`src/rtl/arb_pkg.sv`:
```
// -----------------------------------------------------------------------------
// arb_pkg
// Shared types and helpers for the round-robin lock arbiter.
//   arb_state_e      : arbiter state (ARB_IDLE = no owner, ARB_BUSY = owner held)
//   onehot_from_idx  : index -> one-hot vector (32 bits wide; callers truncate,
//                      so the arbiter supports up to 32 requesters)
// -----------------------------------------------------------------------------
package arb_pkg;

   typedef enum logic {
      ARB_IDLE = 1'b0,
      ARB_BUSY = 1'b1
   } arb_state_e;

   function automatic logic [31:0] onehot_from_idx(input logic [31:0] idx);
      return 32'd1 << idx;
   endfunction

endpackage : arb_pkg

```
`src/rtl/pri_enc.sv`:
```
// -----------------------------------------------------------------------------
// pri_enc
// MSB-first priority encoder: reports the index of the highest active bit.
// Parameters:
//   IN  : input vector width (>= 2)
//   ACT : 1 = bits are active high, 0 = bits are active low
// Ports:
//   in_i    [IN-1:0] : candidate vector
//   idx_o   [IW-1:0] : index of the highest active bit (0 when none)
//   valid_o          : at least one bit is active
// -----------------------------------------------------------------------------
module pri_enc #(
   parameter int  IN  = 8,
   parameter bit  ACT = 1'b1,
   localparam int IW  = (IN > 1) ? $clog2(IN) : 1
) (
   input  logic [IN-1:0] in_i,
   output logic [IW-1:0] idx_o,
   output logic          valid_o
);

   logic [IN-1:0] vec;

   assign vec     = ACT ? in_i : ~in_i;
   assign valid_o = |vec;

   // Ascending scan: the last hit, i.e. the highest set bit, wins.
   always_comb begin
      idx_o = '0;
      for (int i = 0; i < IN; i++) begin
         if (vec[i]) idx_o = IW'(i);
      end
   end

endmodule : pri_enc

```
`src/rtl/rr_lock_arbiter.sv`:
```
// -----------------------------------------------------------------------------
// rr_lock_arbiter
// Registered round-robin arbiter with grant locking for one single-owner
// resource. The owner keeps its grant for as long as it holds req; when it
// drops req the grant moves in the same edge to the next requester in
// descending round-robin order (starting just below the previous owner).
//
// Optional feature macro: RR_ARB_BURST_LIMIT_EN
//   When defined, an owner that has held the grant for MAX_BURST cycles while
//   another requester waits is forced off, and preempt pulses for one cycle.
//   When undefined, grants are held indefinitely and preempt is tied to 0.
//
// Parameters:
//   REQ       : number of requesters (2..32)
//   MAX_BURST : grant-hold limit in cycles (>= 1, burst-limit build only)
//   IDX       : index width, $clog2(REQ) (not overridable)
// Ports:
//   clk          : clock, rising edge
//   reset        : asynchronous active-high reset
//   req          [REQ-1:0] : request/hold, one bit per requester
//   grant        [REQ-1:0] : one-hot grant, registered
//   grant_valid            : |grant, registered
//   grant_idx    [IDX-1:0] : owner index (0 when idle), registered
//   preempt                : one-cycle pulse on a forced hand-off
//   dbg_state_o            : current arbiter state, for observation
//
// Handshake: a requester raises req and keeps it high until it is done with
// the resource; it owns the resource exactly in the cycles where its grant
// bit is 1, and it releases by dropping req (grant moves one edge later).
// -----------------------------------------------------------------------------
module rr_lock_arbiter
   import arb_pkg::*;
#(
   parameter int  REQ       = 8,
   parameter int  MAX_BURST = 16,
   localparam int IDX       = $clog2(REQ)
) (
   input  logic             clk,
   input  logic             reset,
   input  logic [REQ-1:0]   req,
   output logic [REQ-1:0]   grant,
   output logic             grant_valid,
   output logic [IDX-1:0]   grant_idx,
   output logic             preempt,
   output arb_state_e       dbg_state_o
);

   // ---------------------------------------------------------------- state
   arb_state_e     state_q, state_d;
   logic [REQ-1:0] grant_q, grant_d;
   logic [IDX-1:0] idx_q,   idx_d;
   logic [IDX-1:0] last_q,  last_d;
   logic           valid_q, valid_d;

   // ---------------------------------------------------------- arbitration
   logic [IDX-1:0] arb_last;
   logic [REQ-1:0] rr_mask;
   logic [REQ-1:0] req_masked;
   logic [IDX-1:0] m_idx, f_idx, win_idx;
   logic           m_valid, f_valid, win_valid;
   logic [REQ-1:0] win_oh;
   logic           owner_req;
   logic           owner_release;
   logic           force_handoff;
   logic           rearb;

   // While busy the owner index is the round-robin pointer for this edge, so
   // a release arbitrates as if last had already been updated to the owner.
   assign arb_last = (state_q == ARB_BUSY) ? idx_q : last_q;

   // Only requesters strictly below the pointer are preferred.
   always_comb begin
      rr_mask = '0;
      for (int i = 0; i < REQ; i++) begin
         rr_mask[i] = (i < int'(arb_last));
      end
   end

   assign req_masked = req & rr_mask;

   pri_enc #(
      .IN  (REQ),
      .ACT (1'b1)
   ) u_enc_masked (
      .in_i    (req_masked),
      .idx_o   (m_idx),
      .valid_o (m_valid)
   );

   pri_enc #(
      .IN  (REQ),
      .ACT (1'b1)
   ) u_enc_full (
      .in_i    (req),
      .idx_o   (f_idx),
      .valid_o (f_valid)
   );

   // Wrap-around: with nothing below the pointer, fall back to plain MSB-first.
   assign win_valid = m_valid | f_valid;
   assign win_idx   = m_valid ? m_idx : f_idx;
   assign win_oh    = REQ'(onehot_from_idx(32'(win_idx)));

   assign owner_req     = |(req & grant_q);
   assign owner_release = (state_q == ARB_BUSY) && !owner_req;

`ifdef RR_ARB_BURST_LIMIT_EN
   localparam int CW = $clog2(MAX_BURST + 1);

   logic [CW-1:0] cnt_q, cnt_d;
   logic          preempt_q, preempt_d;
   logic          burst_done;
   logic          others_req;

   // cnt_q counts completed hold cycles after the first, so the owner is on
   // its MAX_BURST-th cycle when cnt_q reaches MAX_BURST-1.
   assign burst_done    = (cnt_q >= CW'(MAX_BURST - 1));
   assign others_req    = |(req & ~grant_q);
   assign force_handoff = (state_q == ARB_BUSY) && owner_req && burst_done && others_req;
   assign preempt       = preempt_q;
`else
   logic burst_unused;

   assign burst_unused  = (MAX_BURST > 0);
   assign force_handoff = 1'b0;
   assign preempt       = 1'b0;
`endif

   assign rearb = (state_q == ARB_IDLE) || owner_release || force_handoff;

   // ------------------------------------------------------------ next state
   always_comb begin
      state_d = state_q;
      grant_d = grant_q;
      idx_d   = idx_q;
      valid_d = valid_q;
      last_d  = last_q;
`ifdef RR_ARB_BURST_LIMIT_EN
      preempt_d = 1'b0;
      cnt_d     = cnt_q;
      if ((state_q == ARB_BUSY) && (cnt_q != CW'(MAX_BURST))) begin
         cnt_d = cnt_q + 1'b1;
      end
`endif
      if (rearb) begin
         if (win_valid) begin
            state_d = ARB_BUSY;
            grant_d = win_oh;
            idx_d   = win_idx;
            valid_d = 1'b1;
            last_d  = win_idx;
`ifdef RR_ARB_BURST_LIMIT_EN
            cnt_d     = '0;
            preempt_d = force_handoff;
`endif
         end else begin
            state_d = ARB_IDLE;
            grant_d = '0;
            idx_d   = '0;
            valid_d = 1'b0;
            last_d  = arb_last;
         end
      end
   end

   // ------------------------------------------------------------- registers
   always_ff @(posedge clk or posedge reset) begin
      if (reset) begin
         state_q <= ARB_IDLE;
         grant_q <= '0;
         idx_q   <= '0;
         valid_q <= 1'b0;
         last_q  <= '0;
`ifdef RR_ARB_BURST_LIMIT_EN
         cnt_q     <= '0;
         preempt_q <= 1'b0;
`endif
      end else begin
         state_q <= state_d;
         grant_q <= grant_d;
         idx_q   <= idx_d;
         valid_q <= valid_d;
         last_q  <= last_d;
`ifdef RR_ARB_BURST_LIMIT_EN
         cnt_q     <= cnt_d;
         preempt_q <= preempt_d;
`endif
      end
   end

   assign grant       = grant_q;
   assign grant_valid = valid_q;
   assign grant_idx   = idx_q;
   assign dbg_state_o = state_q;

endmodule : rr_lock_arbiter

```
`config.mk`:
```
export PLATFORM = asap7
export DESIGN_NAME = rr_lock_arbiter
export DESIGN_NICKNAME = d
export VERILOG_FILES = /design/src/rtl/arb_pkg.sv /design/src/rtl/pri_enc.sv /design/src/rtl/rr_lock_arbiter.sv
export SDC_FILE = /design/constraint.sdc
export NUM_CORES = 1
export LEC_CHECK = 0
export BUFFER_PORTS_ARGS = -buffer_cell BUFx2_ASAP7_75t_R
export CORE_MARGIN = 1
export CORE_UTILIZATION = 30
export CORNER = TC
export DETAILED_ROUTE_END_ITERATION = 7
export GPL_TIMING_DRIVEN = 0
export HOLD_SLACK_MARGIN = 6.0
export PLACE_DENSITY = 0.51
export SLEW_MARGIN = 0
export SYNTH_ARGS = -nofsm -noshare
export SYNTH_HDL_FRONTEND = slang
export SYNTH_SLANG_ARGS = --single-unit
```
`constraint.sdc`:
```
# times in ps, capacitances in fF
create_clock -name clk -period 820 [get_ports clk]
set_clock_uncertainty 15 [all_clocks]
set_input_delay 164 -clock clk [delete_from_list [all_inputs] [get_ports clk]]
set_output_delay 164 -clock clk [all_outputs]
set_load 3 [all_outputs]
```
==> impl_metrics.json, run 1 <==
{
  "post_cts_resized": 0,
  "fin_tns_setup_ps": 0,
  "path_clk_slew_ps": 26,
  "grt_pass1_vias": 1174,
  "clock-sinks": 15,
  "worst_pin_slew_ps": 129,
  "wl_per_cell_um": 1.72,
  "coreArea_um2": 50.8,
  "grt_pass1_wl_um": 587,
  "min_period_ps": 391,
  "io_buffers": 22,
  "post-route-period-util": 0.476,
  "synth_cells": 124,
  "cellPowerDensity_nw_per_um2": 7650,
  "detail-route-antenna-nets": 0,
  "yosysTopAreaCell": "DFFASRHQNx1",
  "cp-endpoint": "grant_valid",
  "utilization": 0.395,
  "drive_gt1_frac": 0.360,
  "end_kind": "output port",
  "numCtsBuffers": 3,
  "synthTopCellsByArea": "DFFASRHQNx1 35%, INVx1 5.4%, AO32x1 5.1%, AND2x2 4.9%, NAND2x1 4.4%",
  "finalMaxSlewViolations": 0,
  "swShare": 0.460,
  "fp.dieH_um": 9.31,
  "switching_power_mw": 0.0706,
  "dpl.hpwl_um": 300,
  "critPathLaunch": "dbg_state_o",
  "yosysMostFrequentCell": "INVx1",
  "vias": 1338,
  "synth.avg_cell_area_um2": 0.129,
  "ys_seq_area_frac": 0.354,
  "gr-total-overflow": 0,
  "die_w_um": 9.31,
  "cts_hold_buf": 0,
  "cts_tree": "built",
  "antenna_cells": 0,
  "synth_top_area_share": 0.354,
  "r2r-end": "grant[1]",
  "p_seq_frac": 0.266,
  "startpoint_type": "flop",
  "ys_types": 33,
  "drc": 0,
  "htreeDepth": 1,
  "peakVddDrop_mv": 1.38,
  "worstRegToRegCells": 7,
  "fin_nets": 175,
  "first_iter_violations": 46,
  "cts_setup_buffers": 0,
  "gp_congestion": 0.535,
  "synth_common_cells": "20 x INVx1, 15 x DFFASRHQNx1, 9 x AND2x2",
  "initial_core_util": 0.316,
  "via_per_inst": 6.19,
  "clockPowerShare": 0.075,
  "netlist_area_um2": 16.1,
  "grt_max_degree": 16,
  "rows": 26,
  "ys_seq_elements": 15,
  "r2r_slack_ps": 479,
  "pwr-share-comb": 0.659,
  "hp-class": "reg -> reg",
  "crit_type": "reg -> out",
  "max_cap_violations": 0,
  "cts_buffer_depth": 2,
  "cts-root-buf": "BUFx2",
  "area_growth_pct": 25.1,
  "slew-limit-headroom": 0.596,
  "dieArea_um2": 86.8,
  "drtPass1Iterations": 4,
  "synth-async-reset-ratio": 1.00,
  "cp.arrival_ps": 212,
  "status": "complete, no violations",
  "hold_depth": 1,
  "grt_usage": 0.0529,
  "leakage_nw": 13.6,
  "power_mw": 0.154,
  "synth_flop_cell": "DFFASRHQNx1",
  "finalHoldViolCount": 0,
  "clk_latency_ps": 42,
  "num_io_pins": 24,
  "cp.required_ps": 641,
  "r2r-start": "dbg_state_o",
  "yosysWarnings": 1,
  "clock.fmax_mhz": 2560,
  "drt-total-wl_um": 372,
  "setup_violations": 0,
  "rsz0062_at_grt": "false",
  "crit_fanout": 11,
  "p_int_mw": 0.0830
}
## layout make-up
type,count,area [um^2]
fill,280,30.7
multi-input combinational,80,8.79
sequential,15,5.69
timing repair buffer,22,1.60
tap,52,1.52
inverter,21,0.933
tie,16,0.700
buffer,6,0.554
clock buffer,4,0.292
## registers in the layout (all words and copies together), names as in the netlist
name / flops
grant: 8
grant_idx: 3
last_q: 3
dbg_state_o: 1
## metrics by stage
stage          setup slack (ps)  std cells  hold WS [ps]  cell area (um^2)
3_3_place_gp                404        212          53.0              19.8
6_report                    429        216          53.1              20.1
3_5_place_dp                403        212          53.9              19.8
5_1_grt                     422        216          56.5              20.1
2_1_floorplan               443        138          47.0              16.7
4_1_cts                     428        216          52.8              20.1
## metal layers
metal / wire [um] / global-route usage
M2: 154 / 0.127
M3: 175 / 0.0995
M4: 23 / 0.0113
M5: 18 / 0.0210
M6: 0 / 0
M7: 0 / 0
## worst min path at each step
stage | start | endpoint | slack, ps
2_1_floorplan | grant_idx[1] | grant_idx[1] | 47
3_3_place_gp | grant_idx[1] | grant_idx[1] | 53
3_5_place_dp | grant_idx[1] | grant_idx[1] | 54
4_1_cts | grant_idx[1] | grant_idx[1] | 53
5_1_grt | grant_idx[1] | grant_idx[1] | 57
6_report | grant_idx[1] | grant_idx[1] | 53
## critical path, cell delays in order, from the launching register on
cell and delay, ps:
DFFASRHQNx1 75, INVx2 21, BUFx4f 29, BUFx2 22, BUFx2 22
## power groups by stage
stage	Sequential, mW	Combinational, mW	Clock, mW
floorplan	0.0403	0.0828	0
global placement	0.0414	0.101	0
detailed placement	0.0416	0.101	0
CTS	0.0409	0.101	0.0119
global route	0.0416	0.106	0.0124
finish	0.0408	0.101	0.0116
## cells in the final DEF, fill, tap and decap left out, types with 2 or more instances in the layout
cell type and count:
AO32x2 4, AND2x2 9, DFFASRHQNx1 15, AOI21x1 4
NOR2x1 3, AO22x1 4, OA211x2 3, AND3x1 7
AO32x1 7, OR2x2 2, OA21x2 4, BUFx2 30
AO21x1 5, TIEHIx1 15, OR3x1 3, OAI21x1 3
NAND2x1 8, OR4x1 3, AOI221x1 2, INVx1 20
## cell families after synthesis
group	after synthesis	share of synthesized area
compound gates	42	0.328
buf+inv	27	0.0926
flops	15	0.354
other cells	2	0.00545
simple gates	38	0.220
Note: power is estimated with default switching activity, not from simulation.
==> run 2, diff against run 1 <==
PLACE_DENSITY = 0.53   (was 0.51)
clock period = 340 ps   (was 820 ps; I/O delays follow)
==> impl_metrics.json, run 2 (synthesis results as in run 1) <==
{
  "clk_latency_ps": 43,
  "fp.dieH_um": 9.31,
  "cts_tree": "built",
  "dieArea_um2": 86.8,
  "end_kind": "flop",
  "startpoint_type": "flop",
  "cp.arrival_ps": 342,
  "grt_max_degree": 16,
  "worst_pin_slew_ps": 125,
  "finalHoldViolCount": 0,
  "cts_hold_buf": 0,
  "max_cap_violations": 0,
  "setup_violations": 0,
  "leakage_nw": 14.4,
  "drc": 0,
  "worst_path_max_delay_cell": "DFFASRHQNx1",
  "cts_buffer_depth": 2,
  "coreArea_um2": 50.8,
  "clock-sinks": 15,
  "pwr-share-comb": 0.664,
  "switching_power_mw": 0.171,
  "first_iter_violations": 18,
  "utilization": 0.405,
  "r2r_slack_ps": 10,
  "placed_area_um2": 19.8,
  "antenna_cells": 0,
  "grt_pass1_vias": 1248,
  "crit_buf_inv": 1,
  "drtPass1Iterations": 4,
  "via_per_inst": 6.12,
  "cellPowerDensity_nw_per_um2": 18300,
  "crit_fanout": 5,
  "finalMaxSlewViolations": 0,
  "fin_nets": 180,
  "die_w_um": 9.31,
  "crit_type": "reg -> reg",
  "swShare": 0.456,
  "detail-route-antenna-nets": 0,
  "rsz0062_at_grt": "false",
  "gr-total-overflow": 0,
  "vias": 1353,
  "post-route-period-util": 0.971,
  "most-common-layout-cells": "30 x BUFx2, 20 x INVx1, 15 x DFFASRHQNx1, 15 x TIEHIx1, 9 x AND2x2",
  "slew-limit-headroom": 0.608,
  "initial_core_util": 0.316,
  "largest_register_ffs": 8,
  "critical_path.cell_chain": "BUFx6f, NAND2x2, OA211x2, AO221x1, OR4x1, NAND2x1, AO32x2",
  "peakVddDrop_mv": 3.43,
  "num_io_pins": 24,
  "clock.fmax_mhz": 3030,
  "drt-total-wl_um": 376,
  "grt_usage": 0.0537,
  "grt_pass1_wl_um": 599,
  "hp-class": "in -> async",
  "numCtsBuffers": 3,
  "dpl.hpwl_um": 302,
  "path_clk_slew_ps": 27,
  "wl_per_cell_um": 1.70,
  "min_period_ps": 330,
  "area_growth_pct": 28.2,
  "drive_gt1_frac": 0.385,
  "io_buffers": 22,
  "cp.required_ps": 351,
  "fin_tns_setup_ps": 0,
  "htreeDepth": 1,
  "cts-root-buf": "BUFx2",
  "clockPowerShare": 0.074,
  "r2r-end": "grant[7]",
  "rows": 26,
  "design_area_um2": 20.6,
  "max_stage_delay_ps": 77,
  "p_seq_frac": 0.261,
  "status": "complete, no violations",
  "layout_commonest_cell": "BUFx2",
  "gp_congestion": 0.540,
  "r2r-start": "dbg_state_o",
  "worstRegToRegCells": 7,
  "p_int_mw": 0.205,
  "critical_path.top_delay_family": "compound AO/OA/AOI/OAI gates"
}
run 2: cell types whose count changed in the layout (fill, tap and decap cells not counted):
| cell | previous run | this run |
|---|---|---|
| BUFx3 | 0 | 5 |
| NAND2x1 | 8 | 7 |
| NAND2x2 | 1 | 2 |
run 2: how the worst max path moves through the flow:
stage          cells after the start  endpoint         from
5_1_grt                            7  grant[7]  dbg_state_o
2_1_floorplan                      7  grant[5]  dbg_state_o
3_5_place_dp                       7  grant[7]  dbg_state_o
6_report                           7  grant[7]  dbg_state_o
4_1_cts                            7  grant[7]  dbg_state_o
3_3_place_gp                       7  grant[1]  dbg_state_o
run 2: final cells by class:
type | instances | area [um^2]
tap | 52 | 1.52
sequential | 15 | 5.69
tie | 16 | 0.700
fill | 307 | 30.2
timing repair buffer | 27 | 2.04
clock buffer | 4 | 0.292
inverter | 21 | 0.933
buffer | 6 | 0.554
multi-input combinational | 80 | 8.85
run 2: power groups by stage:
stage | combinational [mW] | sequential (mW) | clock, mW
3_3_place_gp | 0.242 | 0.0998 | 0
5_1_grt | 0.262 | 0.0999 | 0.0304
3_5_place_dp | 0.242 | 0.100 | 0
4_1_cts | 0.243 | 0.0984 | 0.0288
2_1_floorplan | 0.200 | 0.0971 | 0
6_report | 0.250 | 0.0983 | 0.0280
run 2: timing repair:
item | CTS | global route
setup endpoints to repair | 2 | 4
resized for setup | 0 | 2
pin swaps | 1 | 10
gates cloned | 0 | 1
setup buffers | 0 | 4
run 2: metal layers:
metal	vias to the layer above	wire, um	global-route usage	share of wire
M7	-	0	0	0
M6	0	0	0	0
M5	0	17	0.0191	0.045
M4	19	22	0.0141	0.059
M3	63	177	0.104	0.47
M2	751	158	0.125	0.42
M1	520	-	-	-
run 2: through the flow:
step	hold WS [ps]	total power, mW	std cells	setup WS (ps)
floorplan	47.0	0.297	138	22.1
global placement	54.1	0.342	212	3.20
detailed placement	54.1	0.342	212	3.10
CTS	36.7	0.371	216	1.65
global route	38.0	0.393	221	0.0153
finish	35.4	0.376	221	9.89
==> run 3, diff against run 2 <==
ABC_AREA = 1   (was unset)
PLACE_DENSITY = 0.52   (was 0.53)
==> impl_metrics.json, run 3 <==
{
  "largest_register_ffs": 8,
  "synth_cells": 168,
  "power_mw": 0.486,
  "layout_commonest_cell": "INVx1",
  "yosysWarnings": 1,
  "cts-root-buf": "BUFx2",
  "ys_types": 27,
  "grt_pass1_wl_um": 658,
  "critical_path.cell_chain": "BUFx12, INVx6, NAND2x1, NAND2x1, OAI21x1, NAND3x1, AOI21x1, NAND2x2, OA21x2",
  "numCtsBuffers": 3,
  "gr-total-overflow": 0,
  "first_iter_violations": 1,
  "cts_buffer_depth": 2,
  "antenna_cells": 0,
  "io_buffers": 21,
  "num_io_pins": 24,
  "cp.arrival_ps": 344,
  "finalHoldViolCount": 0,
  "synth_common_cells": "32 x INVx1, 29 x NAND2x1, 24 x OAI21x1",
  "cts_hold_buf": 0,
  "max_cap_violations": 0,
  "finalMaxSlewViolations": 0,
  "synth_flop_cell": "DFFASRHQNx1",
  "ys_seq_elements": 15,
  "clock.fmax_mhz": 3030,
  "fp.dieH_um": 10.2,
  "worst_hold_slack_ps": 35.5,
  "coreArea_um2": 66.0,
  "peakVddDrop_mv": 4.45,
  "worst_path_max_delay_cell": "DFFASRHQNx1",
  "cts_tree": "built",
  "wl_per_cell_um": 1.47,
  "max_stage_delay_ps": 63,
  "fin_nets": 226,
  "gp_congestion": 0.525,
  "dieArea_um2": 104,
  "cp.required_ps": 354,
  "rsz0062_at_grt": "true",
  "yosysTopAreaCell": "DFFASRHQNx1",
  "status": "complete, no violations",
  "crit_top_cell": "NAND2x1",
  "hp-class": "in -> async",
  "drtPass1Iterations": 2,
  "synth_top_area_share": 0.281,
  "netlist_area_um2": 20.3,
  "switching_power_mw": 0.267,
  "drc": 0,
  "vias": 1394,
  "initial_core_util": 0.307,
  "setup_violations": 0,
  "min_period_ps": 330,
  "startpoint_type": "flop",
  "clockPowerShare": 0.058,
  "drt-total-wl_um": 405,
  "crit_fanout": 10,
  "detail-route-antenna-nets": 0,
  "pwr-share-comb": 0.755,
  "p_int_mw": 0.218,
  "synthTopCellsByArea": "DFFASRHQNx1 28%, OAI21x1 14%, NAND2x1 13%, AOI21x1 6.9%, INVx1 6.9%",
  "slew-limit-headroom": 0.591,
  "grt_max_degree": 16,
  "cellPowerDensity_nw_per_um2": 19200,
  "area_growth_pct": 24.6,
  "post-route-period-util": 0.971,
  "leakage_nw": 17.7,
  "swShare": 0.550,
  "end_kind": "flop",
  "path_clk_slew_ps": 27,
  "drive_gt1_frac": 0.307,
  "ys_seq_area_frac": 0.281,
  "via_per_inst": 5.07,
  "rows": 30,
  "grt_pass1_vias": 1376,
  "crit_type": "reg -> reg",
  "die_w_um": 10.2,
  "worst_pin_slew_ps": 131,
  "yosysMostFrequentCell": "INVx1",
  "synth-async-reset-ratio": 1.00,
  "most-common-layout-cells": "32 x INVx1, 28 x BUFx2, 27 x NAND2x1",
  "p_seq_frac": 0.187,
  "clock-sinks": 15,
  "dpl.hpwl_um": 341,
  "clk_latency_ps": 43,
  "grt_usage": 0.0518,
  "htreeDepth": 1,
  "synth.avg_cell_area_um2": 0.121
}
==> run 3: timing repair <==
item	4_1_cts	5_1_grt
gates cloned	0	0
gates resized for setup	0	4
pin swaps	1	2
setup buffers	2	6
endpoints found under the setup margin	6	13
==> run 3: power groups by stage <==
stage / registers, mW / clock network (mW) / logic (mW)
after floorplan: 0.0914 / 0 / 0.299
after global placement: 0.0924 / 0 / 0.348
after detailed placement: 0.0925 / 0 / 0.348
after CTS: 0.0908 / 0.0298 / 0.355
after global routing: 0.0916 / 0.0312 / 0.387
final: 0.0906 / 0.0284 / 0.367
==> run 3: per-stage QoR <==
step	util	cells	setup TNS [ps]	instance area [um^2]	setup WS, ps
2_1_floorplan	-	182	0	20.9	17.5
3_3_place_gp	0.366	263	-36.3	24.2	-8.79
3_5_place_dp	0.366	263	-37.7	24.2	-8.89
4_1_cts	0.373	269	0	24.6	4.30
5_1_grt	0.382	275	-18.3	25.3	-3.40
6_report	0.382	275	0	25.3	9.80
==> run 3: cells by family after synthesis <==
family	synth area share
AO/OA/AOI/OAI	0.257
AND/OR/NAND/NOR	0.335
buffers and inverters	0.124
flip-flops	0.281
other	0.00432
==> run 3: path summary, 6_finish.rpt <==
path / startpoint / end / slack, ps / depth (start not counted)
min reg2reg: grant_idx[0] / grant_idx[0] / 40 / 1
max: dbg_state_o / grant_idx[2] / 10 / 9
min: reset / grant[6] / 36 / 2
max reg2reg: dbg_state_o / grant_idx[2] / 10 / 9
max in group asynchronous: reset / last_q[0] / 247 / 2
min in group clk: grant_idx[0] / grant_idx[0] / 40 / 1
==> run 3: routing by layer <==
metal / vias up / GRT usage / wire length (um)
M4: 11 / 0.0212 / 26
M2: 753 / 0.114 / 167
M3: 37 / 0.105 / 201
M6: 0 / 0 / 0
M5: 0 / 0.0117 / 9
M7: - / 0 / 0
M1: 593 / - / -
==> run 3: worst max-delay path, delay by kind of cell, from the launching register on <==
family                 cells  cell delay (ps)
buffers and inverters      2               48
AO/OA/AOI/OAI              3               86
AND/OR/NAND/NOR            4               98
flip-flops                 1               63
==> run 3: final cells by class <==
type | instances | area [um^2]
repair buffers | 29 | 2.23
clock buffers | 4 | 0.292
plain buffers | 5 | 0.539
multi-input cells | 106 | 12.1
well taps | 60 | 1.75
tie cells | 16 | 0.700
flip-flops and latches | 15 | 5.69
fillers | 368 | 40.8
inverters | 40 | 1.95
